<file path="src/rtl/vi_pkg.sv">
// Shared defaults for the integer register file and its scoreboard.
package vi_pkg;

    localparam int DATA_W_DEF = 32;
    localparam int ADDR_W_DEF = 5;
    localparam int REG_ZERO   = 0;

endpackage

</file>
<file path="src/rtl/int_scoreboard.sv">
// Busy-bit scoreboard: tracks in-flight destinations and raises RAW/WAW stalls.
module int_scoreboard
    import vi_pkg::*;
#(
    parameter int ADDR_W   = ADDR_W_DEF,
    parameter int NUM_READ = 2
) (
    input  logic                       clk_i,
    input  logic                       rsn_i,
    input  logic [NUM_READ-1:0]        rd_en_i,
    input  logic [NUM_READ*ADDR_W-1:0] rd_addr_i,
    output logic [NUM_READ-1:0]        rd_busy_o,
    input  logic                       issue_valid_i,
    input  logic [ADDR_W-1:0]          issue_addr_i,
    output logic                       stall_o,
    input  logic                       wr_enable_i,
    input  logic [ADDR_W-1:0]          wr_addr_i,
    input  logic                       flush_i,
    output logic [ADDR_W:0]            pending_cnt_o
);

    localparam int                NREG = 2 ** ADDR_W;
    localparam logic [ADDR_W-1:0] ZERO = ADDR_W'(REG_ZERO);

    logic [NREG-1:0]     r_busy;
    logic [NREG-1:0]     w_busy_nxt;
    logic [ADDR_W:0]     r_pending;
    logic [ADDR_W:0]     w_pending_nxt;
    logic [NUM_READ-1:0] w_rd_busy;
    logic                w_issue_haz;
    logic                w_stall;
    logic                w_issue_fire;

    // A same-cycle write-back to the read address hides the busy bit.
    for (genvar k = 0; k < NUM_READ; k++) begin : g_port
        logic [ADDR_W-1:0] w_addr;
        logic              w_hit;
        assign w_addr       = rd_addr_i[k*ADDR_W +: ADDR_W];
        assign w_hit        = wr_enable_i && (wr_addr_i == w_addr) && (w_addr != ZERO);
        assign w_rd_busy[k] = r_busy[w_addr] & ~w_hit;
    end

    // WAW: the destination is still pending unless its write-back lands now.
    assign w_issue_haz  = issue_valid_i && (issue_addr_i != ZERO) && r_busy[issue_addr_i]
                          && !(wr_enable_i && (wr_addr_i == issue_addr_i));
    assign w_stall      = (|(rd_en_i & w_rd_busy)) | w_issue_haz;
    assign w_issue_fire = issue_valid_i && !w_stall && !flush_i && (issue_addr_i != ZERO);

    assign rd_busy_o     = w_rd_busy;
    assign stall_o       = w_stall;
    assign pending_cnt_o = r_pending;

    // Next busy vector: flush, then issue (beats write-back), then write-back clear.
    always_comb begin
        w_busy_nxt = r_busy;
        for (int r = 1; r < NREG; r++) begin
            if (flush_i)
                w_busy_nxt[r] = 1'b0;
            else if (w_issue_fire && (issue_addr_i == ADDR_W'(r)))
                w_busy_nxt[r] = 1'b1;
            else if (wr_enable_i && (wr_addr_i == ADDR_W'(r)))
                w_busy_nxt[r] = 1'b0;
        end
        w_busy_nxt[0] = 1'b0;
    end

    // Population count of the post-update busy vector, so the register tracks busy exactly.
    always_comb begin
        w_pending_nxt = '0;
        for (int r = 0; r < NREG; r++)
            w_pending_nxt = w_pending_nxt + (ADDR_W+1)'(w_busy_nxt[r]);
    end

    // Busy vector and pending count state.
    always_ff @(posedge clk_i or negedge rsn_i) begin
        if (!rsn_i) begin
            r_busy    <= '0;
            r_pending <= '0;
        end else begin
            r_busy    <= w_busy_nxt;
            r_pending <= w_pending_nxt;
        end
    end

endmodule

</file>
<file path="src/rtl/int_regfile_sb.sv">
// Integer register file with N bypassed read ports and an in-flight scoreboard.
module int_regfile_sb
    import vi_pkg::*;
#(
    parameter int DATA_W   = DATA_W_DEF,
    parameter int ADDR_W   = ADDR_W_DEF,
    parameter int NUM_READ = 2
) (
    input  logic                       clk_i,
    input  logic                       rsn_i,
    input  logic [NUM_READ-1:0]        rd_en_i,
    input  logic [NUM_READ*ADDR_W-1:0] rd_addr_i,
    output logic [NUM_READ*DATA_W-1:0] rd_data_o,
    output logic [NUM_READ-1:0]        rd_busy_o,
    input  logic                       issue_valid_i,
    input  logic [ADDR_W-1:0]          issue_addr_i,
    output logic                       stall_o,
    input  logic                       wr_enable_i,
    input  logic [ADDR_W-1:0]          wr_addr_i,
    input  logic [DATA_W-1:0]          wr_data_i,
    input  logic                       flush_i,
    output logic [ADDR_W:0]            pending_cnt_o
);

    localparam int                NREG = 2 ** ADDR_W;
    localparam logic [ADDR_W-1:0] ZERO = ADDR_W'(REG_ZERO);

    if ((NUM_READ < 1) || (NUM_READ > 4)) begin : g_bad_num_read
        $error("int_regfile_sb: NUM_READ must be 1..4");
    end

    logic [NREG-1:0][DATA_W-1:0] r_regs;

    // Storage write; x0 is never written so it always reads zero.
    always_ff @(posedge clk_i or negedge rsn_i) begin
        if (!rsn_i)
            r_regs <= '0;
        else if (wr_enable_i && (wr_addr_i != ZERO))
            r_regs[wr_addr_i] <= wr_data_i;
    end

    // Read muxes with same-cycle write-back bypass.
    for (genvar k = 0; k < NUM_READ; k++) begin : g_rd
        logic [ADDR_W-1:0] w_addr;
        logic              w_hit;
        assign w_addr = rd_addr_i[k*ADDR_W +: ADDR_W];
        assign w_hit  = wr_enable_i && (wr_addr_i == w_addr) && (w_addr != ZERO);
        assign rd_data_o[k*DATA_W +: DATA_W] = w_hit ? wr_data_i : r_regs[w_addr];
    end

    int_scoreboard #(
        .ADDR_W   (ADDR_W),
        .NUM_READ (NUM_READ)
    ) u_sb (
        .clk_i         (clk_i),
        .rsn_i         (rsn_i),
        .rd_en_i       (rd_en_i),
        .rd_addr_i     (rd_addr_i),
        .rd_busy_o     (rd_busy_o),
        .issue_valid_i (issue_valid_i),
        .issue_addr_i  (issue_addr_i),
        .stall_o       (stall_o),
        .wr_enable_i   (wr_enable_i),
        .wr_addr_i     (wr_addr_i),
        .flush_i       (flush_i),
        .pending_cnt_o (pending_cnt_o)
    );

endmodule

</file>
<file path="config.mk">
export PLATFORM = asap7
export DESIGN_NAME = int_regfile_sb
export DESIGN_NICKNAME = d
export VERILOG_FILES = /design/src/rtl/vi_pkg.sv /design/src/rtl/int_scoreboard.sv /design/src/rtl/int_regfile_sb.sv
export SDC_FILE = /design/constraint.sdc
export NUM_CORES = 2
export LEC_CHECK = 0
export BUFFER_PORTS_ARGS = -buffer_cell BUFx3_ASAP7_75t_R
export CAP_MARGIN = 20
export CORE_AREA = 1 1 53.1 53.3
export CORNER = WC
export DETAILED_ROUTE_END_ITERATION = 10
export DIE_AREA = 0 0 54.1 54.3
export PLACE_DENSITY = 0.49
export SYNTH_ARGS = -nofsm -noshare
export SYNTH_HDL_FRONTEND = slang
export SYNTH_SLANG_ARGS = --single-unit
</file>
<file path="constraint.sdc">
# times in ps, capacitances in fF
create_clock -name clk_i -period 6270 [get_ports clk_i]
set_clock_uncertainty 15 [all_clocks]
set_input_delay 1881 -clock clk_i [delete_from_list [all_inputs] [get_ports clk_i]]
set_output_delay 1881 -clock clk_i [all_outputs]
set_load 5 [all_outputs]
</file>
Yosys cells after proc, flatten, opt, wreduce, memory -nomap -nowiden
Cells that the tools add are included.

Word-level logic and storage cells: 331. Input bits: 59. Register bits after elaboration: 1061. Output and inout bits: 73.

Magnitude comparators: 5. Reduce and logical (&&, ||, !) cells: 83. Add/subtract/negate cells: 30. Equal/unequal tests: 65. Bitwise logic cells: 6. Mux-type cells: 108.

Operator list (number): $bwmux 1024 (1); $bmux 32 s5 (2); $add 6x1->6 (29); $demux 32 s5 (1); $eq 5x5->1 const B (32); $mux 32 (5); $mux 1 (96); $eq 5x4->1 const B (16); $logic_and 1x1->1 (75); $eq 5x3->1 const B (8); $lt 5x6->1 const B (4); $eq 5x2->1 const B (4); $reduce_bool 5->1 (4); $bmux 1 s5 (3); $eq 5x5->1 (3); $eq 5x1->1 const B (2); $ge 5x1->1 const B (1); $logic_not 1->1 (3); $add 1x1->2 (1); $and 1x1->1 (2); $and 2x2->2 (1); $not 1->1 (2); $reduce_or 2->1 (1); $or 1x1->1 (1).

Logic depth before layout (Yosys ltp)
Depth after elaboration: 45. Gate-level depth with buffers: 33. Depth with buffers taken out: 28.

By module
Synthesis repeated with hierarchy kept, for this count alone.

Cell total of the unflattened synthesis: 7481. Area total of the unflattened synthesis: 976.656 um^2.

By module, submodules not included: int_regfile_sb (area each 916.820 um^2, cells each 6988, instances 1); int_scoreboard (area each 59.836 um^2, cells each 493, instances 1).

Worst setup path before layout
OpenSTA, ideal clock, no wires.

Path type: input -> output. Start: input port rd_addr_i[5]. End: output port rd_data_o[58]. Path buffers: 6. Slack: 1950.2 ps. Stages: 13. Arrival time: 2423.8 ps. Cell sequence: BUFx3 -> BUFx2 -> BUFx2 -> BUFx2 -> BUFx2 -> BUFx2 -> AND2x2 -> AO21x1 -> AO21x1 -> OA211x2 -> OR3x1 -> AOI21x1 -> AO21x1.

Cells in the longest elaborated chain, start to end: 4. Elaborated cells between the ends (all ways): 7. Those cells by class: eq/ne: 1; mux: 3; reduce/logical: 3.

Ends and longest elaborated chain: from (decl) (line int_regfile_sb.sv:12) `input logic [NUM_READ*ADDR_W-1:0] rd_addr_i,`; parallel branches: the longest is 3 deep, another holds $bmux 32 s5; $mux 32 (*) (line int_regfile_sb.sv:48) `assign rd_data_o[k*DATA_W +: DATA_W] = w_hit ? wr_data_i : r_regs[w_addr];`; to (decl) (line int_regfile_sb.sv:13) `output logic [NUM_READ*DATA_W-1:0] rd_data_o,`.

Every way passes the cells marked *. The select of a mux whose other input is x is not followed.

Final worst setup path
Start: input port rd_addr_i[5]. End: output port rd_data_o[55].

The elaborated chain is that of the path after synthesis.

==> impl_metrics.toml <==
[worst_setup_path]
cpMaxStageDelayCell = "BUFx3"
path_depth = 14
reg2reg_depth = 27
timing.rr.end = "u_sb.pending_cnt_o[3]"
crit_path_end_kind = "primary output"
max_stage_delay_ps = 127
r2r_slack_ps = 4525
cpMostUsedCell = "BUFx3"
cp-start-kind = "input port"
r2r-start = "u_sb.r_busy[7]"
worst-path-buf-inv = 7
crit_chain = "BUFx12, INVx4, BUFx5, BUFx6f, BUFx3, BUFx3, OA211x2, AO21x1, OR2x2, OA211x2, OR3x1, AOI21x1, AO21x1, BUFx3"
cp_max_fo = 83
worstPathArrival_ps = 2968
cpLargestDelayFamily = "buffers and inverters"
required_ps = 4374
critical_path_class = "in -> out"

[sta]
rsz0062_at_grt = "false"
setup_violations = 0
final.setup.tns_ps = 0
relSlewSlack = 0.00284
final_max_slew_viol_count = 0
period_minus_slack_ps = 4864
worst_pin_slew_ps = 319
clock.fmax_mhz = 206
holdWs_ps = 100
finalHoldViolCount = 0
finalCritPeriodShare = 0.776

[cts]
cts_setup_buffers = 0
clk_pin_slew_worst_paths_ps = 21
cts_buffers = 68
cts_root_buf = "BUFx16f"
cts_resized = 0
cts_tree = "done"
cts_sinks = 1028
cts_htree_levels = 3
cts_buffer_depth = 3
clock_latency_ps = 135
cts_hold_buf = 0

[routing]
dr.pass1.iters = 4
vias = 76300
ant_nets = 0
vias_per_cell = 9.15
drt_iter0_drc = 2269
totalWireLength_um = 33600
drc = 0
wire_per_inst_um = 4.03

[synthesis]
synth-seq-cells = 1028
synth_cell_types = 44
seq_area_frac_synth = 0.413
yosys_warnings = 1
ys.flop_type = "DFFASRHQNx1"
postSynthCellCount = 7066
syn_area_per_cell_um2 = 0.134
synth_area_um2 = 944
synthArstFlopShare = 1.00

[finish]
postLayoutCellArea_mm2 = 0.00102
final_util = 0.375
syn_to_final_growth_pct = 7.73
final_layout_size_suffix_gt1_frac = 0.246
final_net_count = 7787
diodes = 0

[flow_run]
drv_cap = 0

[hold_path]
hold_end = "r_regs[81]"
min_path_type = "reg -> reg"
worstHoldStart = "r_regs[81]"
hold_path_depth = 2

[power]
vdd_drop_max_mv = 0.260
power_mw = 0.550
p_per_area_mw_per_mm2 = 541
leakagePower_nw = 9120

[place]
hpwl_um = 19300
portBuffers = 130
post_dp_cell_area_um2 = 980
routabilityCongestion = 0.576

[grt]
use_m3 = 0.270
grt_pass1_vias = 62800
busiest_layer = "M2"
grt_max_degree = 86
grt_use_m4 = 0.0326
track_usage = 0.132
grt_overflow = 0
grtUsagem2 = 0.322
grt_pass1_wl_um = 45900

[die]
start_util = 0.348
dieHeight_um = 54.3
std_cell_rows = 193
core_area_mm2 = 0.00271
die_w_um = 54.1
pin_count = 132
dieArea_mm2 = 0.00294

[run_status]
status = "finished clean"
==> Yosys cell counts (21+ instances only) <==
library cell	count	share of area
OR2x2	359	0.033
NAND2x1	246	0.023
NOR2x1	1026	0.095
OAI22x1	37	0.0057
AO21x1	1674	0.16
BUFx2	741	0.057
DFFASRHQNx1	1028	0.41
OA22x2	35	0.0054
OA211x2	611	0.075
FAx1	22	0.0048
AO32x1	29	0.0036
AOI21x1	52	0.0064
OAI21x1	34	0.0042
AO222x2	73	0.014
AO221x1	178	0.027
AND3x1	53	0.0049
OR3x1	160	0.015
OA21x2	21	0.0023
AND2x2	352	0.033
INVx1	264	0.012
==> worst register-to-register path, stage by stage, from the launching register on <==
cell         delay, ps
DFFASRHQNx1        119
NAND2x1             22
OA211x2             57
OR4x1               61
OA211x2             57
OA211x2             57
AO221x1             92
OR3x2               92
OR3x1               54
OA21x2              29
NOR2x1              31
FAx1               122
INVx1               35
FAx1               108
XNOR2x2             73
XNOR2x2             55
XOR2x2              45
FAx1                81
INVx1               28
FAx1                60
INVx1               30
FAx1               101
INVx1               31
FAx1                58
FAx1                56
XNOR2x2             70
XNOR2x2             46
XNOR2x1             32
==> per-layer routing <==
layer,vias up,wire length (µm)
M1,24800,-
M2,45300,12800
M3,5804,16400
M4,467,3730
M5,2,710
M6,0,2
M7,-,0
==> cell families (layout without fill, tap and decap cells) <==
logic type / Yosys count / after routing / synth area share
fa+ha+maj: 23 / 23 / 0.00489
xor+xnor: 18 / 18 / 0.00307
simple gates: 2219 / 2219 / 0.206
compound gates: 2760 / 2760 / 0.302
other cells: 2 / 1029 / 0.0000926
buf+inv: 1016 / 685 / 0.0708
flops: 1028 / 1028 / 0.413
==> layout by cell type (no fill, tap or decap), types with 4 or more instances in the layout <==
master and instances:
OAI21x1 34, BUFx8 10, BUFx6f 18, AND3x1 53, BUFx5 60, INVx4 13, BUFx10 14, AO21x1 1674
XNOR2x2 14, AO222x2 73, AND4x1 9, OAI22x1 37, FAx1 22, AO32x1 29, NAND2x1 246, OA21x2 21
BUFx16f 9, INVx3 9, AOI21x1 52, OR3x1 160, OR4x1 9, OA211x2 611, AOI211x1 6, BUFx3 162
AND2x2 352, OA22x2 35, INVx1 254, INVx8 4, DFFASRHQNx1 1028, OR2x2 359, BUFx24 62, BUFx2 62
NOR2x1 1026, TIEHIx1 1028, AO221x1 178
==> metrics by stage <==
step	setup slack (ps)	instances
2_1_floorplan	1950	8093
3_3_place_gp	1480	8217
3_5_place_dp	1478	8217
4_1_cts	1479	8343
5_1_grt	1415	8343
6_report	1406	8343
==> where the power goes <==
group / internal (mW) / switching [mW]
Clock: 0.0995 / 0.0605
Sequential: 0.187 / 0.0356
Combinational: 0.0908 / 0.0674
Total: 0.378 / 0.164
==> state kept, by name, indices dropped and copies added, names as in the netlist <==
name                count
r_regs                992
u_sb.r_busy            31
u_sb.pending_cnt_o      5
==> layout make-up <==
type / instances / area, µm²
Inverter: 264 / 11.9
Timing Repair Buffer: 295 / 28.6
Multi-Input combinational cell: 5020 / 488
Fill cell: 13200 / 1700
Sequential cell: 1028 / 390
Clock inverter: 18 / 2.10
Tap cell: 581 / 16.9
Tie cell: 1029 / 45.0
Clock buffer: 108 / 35.3
==> worst max-delay path by stage <==
stage	startpoint	end	slack, ps
CTS	rd_addr_i[5]	rd_data_o[51]	1479
global placement	rd_addr_i[5]	rd_data_o[55]	1480
floorplan	rd_addr_i[5]	rd_data_o[58]	1950
global route	rd_addr_i[5]	rd_data_o[55]	1415
finish	rd_addr_i[5]	rd_data_o[55]	1406
detailed placement	rd_addr_i[5]	rd_data_o[51]	1478
No activity file was read; power rests on OpenSTA's default activity.
